===== src/rtl/gpu_pkg.sv =====
// Shared constants and the state encoding for the character-buffer clear/scroll engine.
// Latency: n/a (declarations only).
// Backpressure: n/a.
package gpu_pkg;

    localparam int       GPU_ADDR_W    = 12;
    localparam int       GPU_ROWS      = 30;
    localparam int       COLS_40       = 40;
    localparam int       COLS_80       = 80;
    localparam bit [7:0] GPU_FILL_CHAR = 8'h20;

    typedef enum logic [2:0] {
        ST_IDLE     = 3'd0,
        ST_CLEAR    = 3'd1,
        ST_SCR_RD   = 3'd2,
        ST_SCR_WR   = 3'd3,
        ST_SCR_FILL = 3'd4
    } eng_state_e;

endpackage


===== src/rtl/gpu_buffer_engine_if.sv =====
// Character-buffer port bundle: CPU write request in, shared buffer port out, read data back.
// Latency: n/a (wires only); buf_rdata is valid the cycle after buf_re.
// Backpressure: none in the bundle itself; the CPU path always owns the port when cpu_we is high.
//   master : CPU side + buffer model (drives cpu_*, buf_rdata)
//   slave  : the engine (drives buf_addr/buf_wdata/buf_we/buf_re)
interface gpu_buffer_engine_if #(
    parameter int ADDR_W = gpu_pkg::GPU_ADDR_W
);
    logic [ADDR_W-1:0] cpu_addr;
    logic [7:0]        cpu_wdata;
    logic              cpu_we;
    logic [ADDR_W-1:0] buf_addr;
    logic [7:0]        buf_wdata;
    logic              buf_we;
    logic              buf_re;
    logic [7:0]        buf_rdata;

    modport master (
        output cpu_addr, cpu_wdata, cpu_we, buf_rdata,
        input  buf_addr, buf_wdata, buf_we, buf_re
    );

    modport slave (
        input  cpu_addr, cpu_wdata, cpu_we, buf_rdata,
        output buf_addr, buf_wdata, buf_we, buf_re
    );
endinterface


===== src/rtl/gpu_buf_arbiter.sv =====
// CPU-priority mux for the single buffer port; also produces the engine grant.
// Latency: purely combinational.
// Backpressure: the engine is stalled (eng_gnt_o=0) in every cycle the CPU writes.
//   in : cpu_we_i/cpu_addr_i/cpu_wdata_i, eng_we_i/eng_re_i/eng_addr_i/eng_wdata_i
//   out: buf_addr_o/buf_wdata_o/buf_we_o/buf_re_o, eng_gnt_o
module gpu_buf_arbiter #(
    parameter int ADDR_W = 12
) (
    input  logic              cpu_we_i,
    input  logic [ADDR_W-1:0] cpu_addr_i,
    input  logic [7:0]        cpu_wdata_i,
    input  logic              eng_we_i,
    input  logic              eng_re_i,
    input  logic [ADDR_W-1:0] eng_addr_i,
    input  logic [7:0]        eng_wdata_i,
    output logic [ADDR_W-1:0] buf_addr_o,
    output logic [7:0]        buf_wdata_o,
    output logic              buf_we_o,
    output logic              buf_re_o,
    output logic              eng_gnt_o
);

    always_comb begin
        if (cpu_we_i) begin
            buf_addr_o  = cpu_addr_i;
            buf_wdata_o = cpu_wdata_i;
            buf_we_o    = 1'b1;
            buf_re_o    = 1'b0;
        end else begin
            buf_addr_o  = eng_addr_i;
            buf_wdata_o = eng_wdata_i;
            buf_we_o    = eng_we_i;
            buf_re_o    = eng_re_i;
        end
    end

    assign eng_gnt_o = ~cpu_we_i & (eng_we_i | eng_re_i);

endmodule


===== src/rtl/gpu_buffer_engine.sv =====
// Clear / scroll-up-one-row sequencer sharing the character buffer's CPU port.
// Latency: busy the cycle after a start pulse; clear N cycles, scroll 2*(N-cols)+cols cycles when unstalled.
// Backpressure: any CPU write cycle stalls the engine, which holds state and pointer.
//   Ports: clk, rst (async active-high), mode_80col, clear_start, scroll_start,
//          bus (slave modport: cpu_* in, buf_* out, buf_rdata in), busy, done.
//   Build option: define GPU_SCROLL_EN to build the scroll states; otherwise
//          scroll_start is ignored and buf_re is never asserted.
module gpu_buffer_engine
    import gpu_pkg::*;
#(
    parameter int       ADDR_W    = GPU_ADDR_W,
    parameter int       ROWS      = GPU_ROWS,
    parameter bit [7:0] FILL_CHAR = GPU_FILL_CHAR
) (
    input  logic                clk,
    input  logic                rst,
    input  logic                mode_80col,
    input  logic                clear_start,
    input  logic                scroll_start,
    gpu_buffer_engine_if.slave  bus,
    output logic                busy,
    output logic                done
);

    localparam logic [ADDR_W-1:0] PTR_ONE = ADDR_W'(1);

    eng_state_e        state_q, state_d;
    logic [ADDR_W-1:0] ptr_q, ptr_d;
    logic [ADDR_W-1:0] cols_q, cols_d;
    logic              done_q, done_d;

    logic [ADDR_W-1:0] start_cols;
    logic [ADDR_W-1:0] n_w;
    logic [ADDR_W-1:0] last_w;

    logic              eng_we, eng_re, eng_gnt;
    logic [ADDR_W-1:0] eng_addr;
    logic [7:0]        eng_wdata;

    assign start_cols = mode_80col ? ADDR_W'(COLS_80) : ADDR_W'(COLS_40);
    assign n_w        = ADDR_W'(ROWS) * cols_q;
    assign last_w     = n_w - PTR_ONE;

`ifdef GPU_SCROLL_EN
    logic [7:0]        rdata_q;
    logic              rd_pend_q;
    logic [ADDR_W-1:0] copy_last_w;
    logic [ADDR_W-1:0] fill_base_w;

    assign copy_last_w = n_w - cols_q - PTR_ONE;
    assign fill_base_w = n_w - cols_q;

    // rd_pend_q marks the cycle in which buf_rdata holds the word just read;
    // it is captured then whether or not the write is granted that cycle.
    always_ff @(posedge clk or posedge rst) begin
        if (rst) begin
            rd_pend_q <= 1'b0;
            rdata_q   <= '0;
        end else begin
            rd_pend_q <= eng_re & eng_gnt;
            if (rd_pend_q) begin
                rdata_q <= bus.buf_rdata;
            end
        end
    end
`else
    logic unused_scroll;
    assign unused_scroll = scroll_start ^ (^bus.buf_rdata);
`endif

    // State register
    always_ff @(posedge clk or posedge rst) begin
        if (rst) begin
            state_q <= ST_IDLE;
            ptr_q   <= '0;
            cols_q  <= ADDR_W'(COLS_40);
            done_q  <= 1'b0;
        end else begin
            state_q <= state_d;
            ptr_q   <= ptr_d;
            cols_q  <= cols_d;
            done_q  <= done_d;
        end
    end

    // Next-state logic; start pulses are only looked at in IDLE.
    always_comb begin
        state_d = state_q;
        ptr_d   = ptr_q;
        cols_d  = cols_q;
        done_d  = 1'b0;
        case (state_q)
            ST_IDLE: begin
                if (clear_start) begin
                    state_d = ST_CLEAR;
                    ptr_d   = '0;
                    cols_d  = start_cols;
                end
`ifdef GPU_SCROLL_EN
                else if (scroll_start) begin
                    state_d = ST_SCR_RD;
                    ptr_d   = '0;
                    cols_d  = start_cols;
                end
`endif
            end
            ST_CLEAR: begin
                if (eng_gnt) begin
                    if (ptr_q == last_w) begin
                        state_d = ST_IDLE;
                        done_d  = 1'b1;
                    end else begin
                        ptr_d = ptr_q + PTR_ONE;
                    end
                end
            end
`ifdef GPU_SCROLL_EN
            ST_SCR_RD: begin
                if (eng_gnt) begin
                    state_d = ST_SCR_WR;
                end
            end
            ST_SCR_WR: begin
                if (eng_gnt) begin
                    if (ptr_q == copy_last_w) begin
                        state_d = ST_SCR_FILL;
                        ptr_d   = fill_base_w;
                    end else begin
                        state_d = ST_SCR_RD;
                        ptr_d   = ptr_q + PTR_ONE;
                    end
                end
            end
            ST_SCR_FILL: begin
                if (eng_gnt) begin
                    if (ptr_q == last_w) begin
                        state_d = ST_IDLE;
                        done_d  = 1'b1;
                    end else begin
                        ptr_d = ptr_q + PTR_ONE;
                    end
                end
            end
`endif
            default: state_d = ST_IDLE;
        endcase
    end

    // Engine request, decoded from the registered state and pointer.
    always_comb begin
        eng_we    = 1'b0;
        eng_re    = 1'b0;
        eng_addr  = ptr_q;
        eng_wdata = FILL_CHAR;
        case (state_q)
            ST_CLEAR: eng_we = 1'b1;
`ifdef GPU_SCROLL_EN
            ST_SCR_RD: begin
                eng_re   = 1'b1;
                eng_addr = ptr_q + cols_q;
            end
            ST_SCR_WR: begin
                eng_we    = 1'b1;
                // First write cycle forwards the read word directly so a copy
                // costs two cycles; after a steal the captured copy is used.
                eng_wdata = rd_pend_q ? bus.buf_rdata : rdata_q;
            end
            ST_SCR_FILL: eng_we = 1'b1;
`endif
            default: ;
        endcase
    end

    gpu_buf_arbiter #(.ADDR_W(ADDR_W)) u_arb (
        .cpu_we_i    (bus.cpu_we),
        .cpu_addr_i  (bus.cpu_addr),
        .cpu_wdata_i (bus.cpu_wdata),
        .eng_we_i    (eng_we),
        .eng_re_i    (eng_re),
        .eng_addr_i  (eng_addr),
        .eng_wdata_i (eng_wdata),
        .buf_addr_o  (bus.buf_addr),
        .buf_wdata_o (bus.buf_wdata),
        .buf_we_o    (bus.buf_we),
        .buf_re_o    (bus.buf_re),
        .eng_gnt_o   (eng_gnt)
    );

    assign busy = (state_q != ST_IDLE);
    assign done = done_q;

endmodule


===== src/flat_wrapper.sv =====
// flat-port wrapper written by rule: the top's interface ports become plain ports
module gpu_buffer_engine_flat import gpu_pkg::*;
#(
    parameter int       ADDR_W    = GPU_ADDR_W,
    parameter int       ROWS      = GPU_ROWS,
    parameter bit [7:0] FILL_CHAR = GPU_FILL_CHAR
)
  (clk, rst, mode_80col, clear_start, scroll_start, busy, done, bus_cpu_addr, bus_cpu_wdata, bus_cpu_we, bus_buf_rdata, bus_buf_addr, bus_buf_wdata, bus_buf_we, bus_buf_re);
  gpu_buffer_engine_if #(.ADDR_W(ADDR_W)) bus_i ();
  input  logic clk;
  input  logic rst;
  input  logic mode_80col;
  input  logic clear_start;
  input  logic scroll_start;
  output logic busy;
  output logic done;
  input wire logic [$bits(bus_i.cpu_addr)-1:0] bus_cpu_addr;
  input wire logic [$bits(bus_i.cpu_wdata)-1:0] bus_cpu_wdata;
  input wire logic [$bits(bus_i.cpu_we)-1:0] bus_cpu_we;
  input wire logic [$bits(bus_i.buf_rdata)-1:0] bus_buf_rdata;
  output wire logic [$bits(bus_i.buf_addr)-1:0] bus_buf_addr;
  output wire logic [$bits(bus_i.buf_wdata)-1:0] bus_buf_wdata;
  output wire logic [$bits(bus_i.buf_we)-1:0] bus_buf_we;
  output wire logic [$bits(bus_i.buf_re)-1:0] bus_buf_re;
  assign bus_i.cpu_addr = bus_cpu_addr;
  assign bus_i.cpu_wdata = bus_cpu_wdata;
  assign bus_i.cpu_we = bus_cpu_we;
  assign bus_i.buf_rdata = bus_buf_rdata;
  assign bus_buf_addr = bus_i.buf_addr;
  assign bus_buf_wdata = bus_i.buf_wdata;
  assign bus_buf_we = bus_i.buf_we;
  assign bus_buf_re = bus_i.buf_re;
  gpu_buffer_engine #(.ADDR_W(ADDR_W), .ROWS(ROWS), .FILL_CHAR(FILL_CHAR)) u_core (.clk(clk), .rst(rst), .mode_80col(mode_80col), .clear_start(clear_start), .scroll_start(scroll_start), .bus(bus_i), .busy(busy), .done(done));
endmodule

===== config.mk =====
export PLATFORM = ihp-sg13g2
export DESIGN_NAME = gpu_buffer_engine_flat
export DESIGN_NICKNAME = d
export VERILOG_FILES = /design/src/rtl/gpu_pkg.sv /design/src/rtl/gpu_buffer_engine_if.sv /design/src/rtl/gpu_buf_arbiter.sv /design/src/rtl/gpu_buffer_engine.sv /design/src/flat_wrapper.sv
export SDC_FILE = /design/constraint.sdc
export NUM_CORES = 1
export LEC_CHECK = 0
export ABC_AREA = 1
export BUFFER_PORTS_ARGS = -buffer_cell sg13g2_buf_2
export CAP_MARGIN = 15
export CORE_MARGIN = 24
export CORE_UTILIZATION = 37
export DETAILED_ROUTE_END_ITERATION = 8
export PLACE_DENSITY = 0.63
export SETUP_SLACK_MARGIN = 0.5
export SLEW_MARGIN = 40
export SYNTH_ARGS = -nofsm -noshare
export SYNTH_HDL_FRONTEND = slang
export SYNTH_SLANG_ARGS = --single-unit

===== constraint.sdc =====
create_clock -name clk -period 1.26 [get_ports clk]
set_input_delay 0.126 -clock clk [delete_from_list [all_inputs] [get_ports clk]]
set_output_delay 0.126 -clock clk [all_outputs]
set_load 0.03 [all_outputs]

==> results.cfg, run 1 <==
[global_routing]
grt_use_total_pct = 5.321
grt_first_pass_wirelength_um = 8359
grt_pass1_vias = 1259
grt_max_degree = 9
antenna_found_initial = 0
grt-ovfl-total = 0

[timing]
fin_worst_skew_ns = 0.005417
setup_ws_ns = 0.08516
slew_viol_final = 0
rsz0062_at_grt = yes
timing.slew.headroom_pct = 91.26
holdWs_ns = 0.1296
period_minus_slack_ns = 1.175
setup_violations = 0
worst_pin_slew_ns = 0.2191
fmax_ghz = 0.8512
finalHoldViolCount = 0
drv_fanout = 0
post-route-period-util_pct = 93.24

[finish]
final_common_cell = buf_2
stdcell_area_um2 = 2997
area_growth_pct = 53.82
drive_gt1_share_pct = 43.92
finalNetCount = 288
antenna_cells = 0
layout_common_cells = 54 x buf_2, 33 x nand2_1, 31 x buf_1
n_fill_cell = 270

[route]
vias = 1361
ant_nets = 0
drtIter0Drc = 82
dr.pass1.iters = 4
drc_errors = 0
drt-total-wl_um = 5734
wl_per_cell_um = 22.49
vias_per_cell = 5.337

[die]
ios = 58
n_tap_cell = 0
core_area_um2 = 4932
rows = 18
die_w_um = 120.6
start_util_pct = 39.51
dieArea_um2 = 14540
die_h_um = 120.6

[setup_path]
crit_fanout = 3
ff2ff_setup_slack_ns = 0.09
worstPathCellList = nand2_2 > nor2_2 > nand4_1 > nor3_2 > buf_1 > nand4_1 > nand2_1 > nand3_1 > nand2_1
r2r_start = u_core.eng_addr[2]$_DFFE_PP0P_
cp-end-kind = register
cp.arrival_ns = 1.24
required_ns = 1.33
worst_r2r_endpoint = u_core.eng_addr[11]$_DFFE_PP0P_
start_kind = register
path_buf_inv = 1
path_class = reg2reg
reg2reg_depth = 9
critPathMaxStageDelay_ns = 0.19
critPathSlowestCell = dfrbpq_2
cp_top_family = simple AND/OR/NAND/NOR gates

[power_and_ir_drop]
peakVddDrop_v = 0.004596
power.density_nw_per_um2 = 565.6
leakagePower_nw = 143.0
finalPower_mw = 1.695

[clocking]
htreeDepth = 2
clockBufferDepth = 2
ctsHoldBuffers = 0
cts_tree = built
path_clk_slew_ns = 0.04
cts_buffers = 5
clockRootBuffer = buf_4
cts_sinks = 16
insertion_delay_ns = 0.18

[hold_path]
holdPathStages = 3
worstHoldStart = mode_80col
min_to = u_core.cols_q[4]$_DFFE_PP0P_
hold_path.class = in2reg

[synth]
ys_seq_area_share_pct = 40.23
synth_top_area_share_pct = 40.23
ys.warnings.count = 1
synthCells = 162
yosys.cell_types.count = 18
synth_top_cells_by_area = dfrbpq_1 40%, nand2_1 15%, o21ai_1 12%, inv_1 7.5%, a21oi_1 6.1%
syn_area_um2 = 1949
synth_nets = 196
synth_seq_cells = 16
avgSynthCellArea_um2 = 12.03
synth_area_leader_cell = dfrbpq_1

[place]
hpwlAfterDp_um = 4416
pre_cts_ws_ns = 0.06852
finalWeightedCongestion = 0.5690
io_buffers = 47
place_area_um2 = 2457

[job]
drv_cap = 0

[outcome]
outcome = completed
==> per-stage QoR <==
step	util (%)	TNS (ns)	std cells
final	60.78	0	255
after global routing	60.78	-0.01455	255
after CTS	56.40	0	239
after detailed placement	49.82	0	218
after global placement	49.82	0	218
after floorplan	-	0	162
==> how the worst max path moves through the flow <==
stage	cells past startpoint	start	slack (ns)	end
after global routing	9	u_core.eng_addr[3]$_DFFE_PP0P_	-0.008	u_core.eng_addr[9]$_DFFE_PP0P_
after floorplan	9	u_core.eng_addr[1]$_DFFE_PP0P_	0.17	u_core.eng_addr[11]$_DFFE_PP0P_
after global placement	10	u_core.cols_q[5]$_DFFE_PP1P_	0.07	u_core.eng_addr[3]$_DFFE_PP0P_
final	9	u_core.eng_addr[2]$_DFFE_PP0P_	0.09	u_core.eng_addr[11]$_DFFE_PP0P_
after CTS	9	u_core.eng_addr[3]$_DFFE_PP0P_	0.13	u_core.eng_addr[3]$_DFFE_PP0P_
after detailed placement	11	u_core.cols_q[5]$_DFFE_PP1P_	0.07	u_core.eng_addr[4]$_DFFE_PP0P_
==> state kept, by name (all words and copies together), names as in the netlist <==
signal / cells
u_core.cols_q: 2
u_core.done: 1
u_core.eng_addr: 12
u_core.state_q: 1
==> report_power, final <==
part	internal, mW	switching [mW]	total (mW)
logic	0.211	0.293	0.504
registers	0.834	0.0647	0.899
clock network	0.172	0.120	0.292
total	1.22	0.478	1.70
==> worst reg2reg max path: stages, from the launching register on <==
cell,delay [ns]
dfrbpq_2,0.19
nand2_2,0.05
nor2_2,0.09
nand4_1,0.16
nor3_2,0.18
buf_1,0.11
nand4_1,0.09
nand2_1,0.06
nand3_1,0.08
nand2_1,0.04
==> final cells by class <==
cell class | instances | area [µm²] | share of cell area (%)
clock buffer | 8 | 94.35 | 3.148
inverter | 28 | 214.1 | 7.143
multi-input combinational | 111 | 987.0 | 32.93
sequential | 16 | 807.4 | 26.94
tie | 1 | 7.258 | 0.2421
timing repair buffer | 91 | 887.2 | 29.60
==> routing by layer <==
metal | wire length, µm | vias up | global-route usage (%)
Metal5 | 0 | - | 0
Metal3 | 2498 | 34 | 8.352
Metal4 | 160 | 0 | 0
Metal1 | - | 722 | -
Metal2 | 3076 | 605 | 13.55
==> synth_stat cells <==
| library cell | count |
|---|---|
| a21oi_1 | 13 |
| a22oi_1 | 2 |
| buf_1 | 5 |
| buf_4 | 1 |
| dfrbpq_1 | 16 |
| inv_1 | 27 |
| inv_2 | 1 |
| nand2_1 | 39 |
| nand2_2 | 4 |
| nand2b_1 | 4 |
| nand3_1 | 13 |
| nand4_1 | 3 |
| nor2_1 | 5 |
| nor2_2 | 1 |
| nor2b_1 | 1 |
| nor3_2 | 1 |
| o21ai_1 | 25 |
| tielo | 1 |
==> cells by family (layout without fill, tap and decap cells) <==
family	count (synthesis)	after routing	synth area share, %
compound gates	40	40	18.81
buf+inv	34	127	10.52
flops	16	16	40.23
other cells	1	1	0.3725
simple gates	71	71	30.08
==> timing repair <==
item | 4_1_cts | 5_1_grt
pin swaps | 7 | 12
resized for setup | 38 | 23
setup buffers | 13 | 16
setup endpoints to repair | 27 | 32
(Power assumes the default switching activity.)
==> run 2: changes to the inputs <==
Settings changed: CORE_MARGIN 24 to unset, RECOVER_POWER set to 50.
==> results.cfg, run 2 (synthesis results as in run 1) <==
[outcome]
outcome = completed

[global_routing]
grt_max_degree = 9
grt_first_pass_wirelength_um = 8445
antenna_found_initial = 0
grt-ovfl-total = 0
grt_use_total_pct = 6.811
grt_pass1_vias = 1321

[power_and_ir_drop]
power.density_nw_per_um2 = 594.6
leakagePower_nw = 143.5
peakVddDrop_v = 0.004859

[timing]
fmax_ghz = 0.8047
timing.slew.headroom_pct = 90.46
drv_fanout = 0
slew_viol_final = 0
fin_worst_skew_ns = 0.002329
period_minus_slack_ns = 1.243
fin_setup_tns_ns = 0
setup_ws_ns = 0.01729
finalHoldViolCount = 0
post-route-period-util_pct = 98.63
setup_violations = 0
rsz0062_at_grt = yes
worst_pin_slew_ns = 0.2393

[die]
n_tap_cell = 0
ios = 58
die_h_um = 107.6
die_w_um = 107.6
core_area_um2 = 4899
dieArea_um2 = 11570
rows = 18
start_util_pct = 39.78

[clocking]
cts_sinks = 16
cts_buffers = 5
path_clk_slew_ns = 0.04
clockBufferDepth = 2
clockRootBuffer = buf_4
htreeDepth = 2
insertion_delay_ns = 0.19
ctsHoldBuffers = 0
cts_tree = built

[setup_path]
worstPathCellList = inv_1 > a22oi_1 > nor2_1 > nand4_1 > nand2_2 > nand2_2 > buf_2 > nand2b_1 > a21oi_1
path_buf_inv = 2
required_ns = 1.33
cp.depth = 9
cp.arrival_ns = 1.31
cp-endpoint = u_core.eng_addr[5]$_DFFE_PP0P_
critPathMaxStageDelay_ns = 0.22
reg2reg_depth = 9
start_kind = register
critPathSlowestCell = dfrbpq_1
cp_common_cell = nand2_2
cp-end-kind = register
crit_fanout = 5
worst_r2r_endpoint = u_core.eng_addr[5]$_DFFE_PP0P_
r2r_start = u_core.eng_addr[4]$_DFFE_PP0P_
cp_top_family = simple AND/OR/NAND/NOR gates
path_class = reg2reg
startpoint = u_core.eng_addr[4]$_DFFE_PP0P_
ff2ff_setup_slack_ns = 0.02

[route]
wl_per_cell_um = 22.02
drc_errors = 0
metal3_length_um = 2375
ant_nets = 0
wl_metal2_um = 2794
drt-total-wl_um = 5352
drtIter0Drc = 106
routed-wl-metal4_um = 181
vias_per_cell = 5.387
dr.pass1.iters = 4
vias = 1309

[finish]
largest_register_ffs = 12
layout_common_cells = 41 x buf_2, 33 x nand2_1, 31 x buf_1
n_fill_cell = 291
drive_gt1_share_pct = 40.74
final_common_cell = buf_2
finalNetCount = 276
antenna_cells = 0
area_growth_pct = 47.39

[hold_path]
hold_path.class = in2reg
worstHoldStart = mode_80col

[place]
io_buffers = 47
finalWeightedCongestion = 0.5990
pre_cts_ws_ns = 0.05908
hpwlAfterDp_um = 4064

[job]
drv_cap = 0
run 2: cell count changes in the layout (fill, tap and decap cells not counted), sizes merged:
| cell | delta |
|---|---|
| buf | -12 |
run 2: metal layers:
metal	vias up	GRT usage [%]	share of wire (%)
Metal3	39	10.22	44
Metal2	577	17.80	52
Metal1	693	-	-
Metal5	-	0	0
Metal4	0	0.1704	3.4
run 2: repair_timing:
action	in CTS	in global routing
cloned	0	0
endpoints found under the setup margin	29	28
setup buffers	14	4
resized for setup	39	19
pin swaps	9	7
run 2: worst min path at each step:
stage | end | slack [ns] | depth (start not counted)
floorplan | u_core.cols_q[4]$_DFFE_PP0P_ | 0.24 | 2
global placement | u_core.eng_addr[8]$_DFFE_PP0P_ | 0.30 | 2
detailed placement | u_core.eng_addr[7]$_DFFE_PP0P_ | 0.30 | 2
CTS | u_core.cols_q[5]$_DFFE_PP1P_ | 0.12 | 3
global route | u_core.cols_q[4]$_DFFE_PP0P_ | 0.12 | 3
finish | u_core.cols_q[4]$_DFFE_PP0P_ | 0.12 | 3
run 2: area by class of cell:
| type | instances | area (µm²) | area share, % |
|---|---|---|---|
| clock buffer | 8 | 94.35 | 3.285 |
| inverter | 28 | 199.6 | 6.949 |
| multi-input combinational | 111 | 992.5 | 34.55 |
| sequential | 16 | 803.8 | 27.98 |
| tie | 1 | 7.258 | 0.2527 |
| timing repair buffer | 79 | 774.7 | 26.97 |
run 2: metrics by stage:
step                cells  cell area [µm²]  total power, mW  hold WS (ns)  util, %
global route          243             2872            1.796        0.1165    58.63
finish                243             2872            1.708        0.1237    58.63
CTS                   239             2800            1.674        0.1156    57.15
detailed placement    217             2451            1.293        0.3048    50.04
floorplan             162             1981            1.149        0.2386        -
global placement      217             2451            1.281        0.3001    50.04
run 2: where the power goes:
part / internal [mW] / switching, mW
combinational: 0.216 / 0.293
sequential: 0.831 / 0.0651
clock: 0.172 / 0.130
run 2: worst min-delay path: stages:
cell	delay (ns)
buf_2	0.06
nand2_1	0.05
o21ai_1	0.04
==> run 3: changes to the inputs <==
--- a/constraint.sdc
+++ b/constraint.sdc
@@ -3,2 +3,2 @@
 set_output_delay 0.126 -clock clk [all_outputs]
-set_load 0.03 [all_outputs]
+set_load 0.02 [all_outputs]
==> results.cfg, run 3 (synthesis results as in run 1) <==
[global_routing]
globalRoutemetal2Util_pct = 16.48
grt.busiest_layer = Metal2
grt_first_pass_wirelength_um = 7992
metal3_usage_pct = 10.09
antenna_found_initial = 0
grt_pass1_vias = 1274
grt-ovfl-total = 0
grt_util_metal4_pct = 0
grt_use_total_pct = 6.451
grt_max_degree = 9

[place]
io_buffers = 47
finalWeightedCongestion = 0.6006
hpwlAfterDp_um = 3948
pre_cts_ws_ns = 0.04783

[clocking]
clockRootBuffer = buf_4
cts_sinks = 16
insertion_delay_ns = 0.18
cts_tree = built
cts_buffers = 5
ctsHoldBuffers = 0
clockBufferDepth = 2
path_clk_slew_ns = 0.04
htreeDepth = 2

[setup_path]
startpoint = u_core.eng_addr[0]$_DFFE_PP0P_
start_kind = register
r2r_start = u_core.eng_addr[0]$_DFFE_PP0P_
critPathSlowestCell = dfrbpq_2
cp_common_cell = nand2_2
cp-end-kind = register
crit_fanout = 7
critPathMaxStageDelay_ns = 0.19
worstPathCellList = nand2_2 > nor2_2 > nand2_1 > a21oi_1 > nand4_1 > nand2_2 > nand2_2 > buf_8 > o21ai_1
cp.arrival_ns = 1.21
required_ns = 1.31
path_class = reg2reg

[hold_path]
hold_path.class = in2reg
worstHoldStart = mode_80col

[route]
drc_errors = 0
drtIter0Drc = 65
vias_per_cell = 5.486
wl_per_cell_um = 21.53
dr.pass1.iters = 4
ant_nets = 0
vias = 1344
drt-total-wl_um = 5275

[die]
n_tap_cell = 0
ios = 58
start_util_pct = 39.78
die_h_um = 107.6
rows = 18
dieArea_um2 = 11570
core_area_um2 = 4899
die_w_um = 107.6

[finish]
n_fill_cell = 293
layout_common_cells = 40 x buf_2, 34 x buf_1, 32 x nand2_1
final_common_cell = buf_2
largest_register_ffs = 12
area_growth_pct = 50.93
drive_gt1_share_pct = 40.82
finalNetCount = 278
antenna_cells = 0

[timing]
rsz0062_at_grt = yes
setup_violations = 0
setup_ws_ns = 0.1053
slew_viol_final = 0
period_minus_slack_ns = 1.155
timing.slew.headroom_pct = 90.55
drv_fanout = 0
fmax_ghz = 0.8661
fin_setup_tns_ns = 0
post-route-period-util_pct = 91.64
fin_worst_skew_ns = 0.003088
finalHoldViolCount = 0
worst_pin_slew_ns = 0.2369

[power_and_ir_drop]
leakagePower_nw = 140.8
power.density_nw_per_um2 = 586.4
peakVddDrop_v = 0.01000

[outcome]
outcome = completed

[job]
drv_cap = 0
## run 3: cell count changes in the layout (fill, tap and decap cells not counted), sizes merged
cell	previous run	this run
buf	87	89
## run 3: final timing paths
kind	to	slack (ns)	depth (start not counted)
max in group asynchronous	u_core.eng_addr[0]$_DFFE_PP0P_	0.73	3
hold reg to reg	u_core.eng_addr[3]$_DFFE_PP0P_	0.32	2
setup reg to reg	u_core.eng_addr[3]$_DFFE_PP0P_	0.11	9
hold / removal	u_core.cols_q[4]$_DFFE_PP0P_	0.12	3
setup / recovery	u_core.eng_addr[3]$_DFFE_PP0P_	0.11	9
min in group asynchronous	u_core.eng_addr[2]$_DFFE_PP0P_	0.23	2
## run 3: power by group
part	switching, mW	internal, mW	total (mW)
logic	0.275	0.241	0.516
clock network	0.121	0.172	0.293
registers	0.0769	0.839	0.916
total	0.472	1.25	1.72
## run 3: metrics by stage
step | hold WS, ns | utilization, % | instances | area [µm²] | total power, mW
after global placement | 0.3007 | 49.56 | 216 | 2428 | 1.251
after CTS | 0.1187 | 56.81 | 238 | 2783 | 1.656
after global routing | 0.1137 | 60.04 | 245 | 2941 | 1.822
final | 0.1241 | 60.04 | 245 | 2941 | 1.725
after floorplan | 0.2386 | - | 162 | 1963 | 1.119
after detailed placement | 0.3047 | 49.56 | 216 | 2428 | 1.262
## run 3: critical path: cells and delay by family (launching register included)
family                 cells  cell delay, ns
buffers and inverters      1            0.12
flip-flops                 1            0.19
AO/OA/AOI/OAI              2            0.16
AND/OR/NAND/NOR            6            0.55
## run 3: area by class of cell
type	count	area, µm²	area share (%)
Sequential cell	16	809.2	27.51
Tie cell	1	7.258	0.2468
Clock buffer	8	94.35	3.208
Timing Repair Buffer	81	805.6	27.39
Inverter	28	234.1	7.958
Multi-Input combinational cell	111	990.7	33.68
## run 3: repair_timing
item	CTS	global route
gates cloned	0	0
setup buffers	14	7
resized for setup	46	27
endpoints found under the setup margin	35	34
pin swaps	8	13
## run 3: layer usage
layer	wire length, µm	vias to the layer above
Metal5	0	-
Metal4	177	0
Metal3	2327	37
Metal2	2770	606
Metal1	-	701
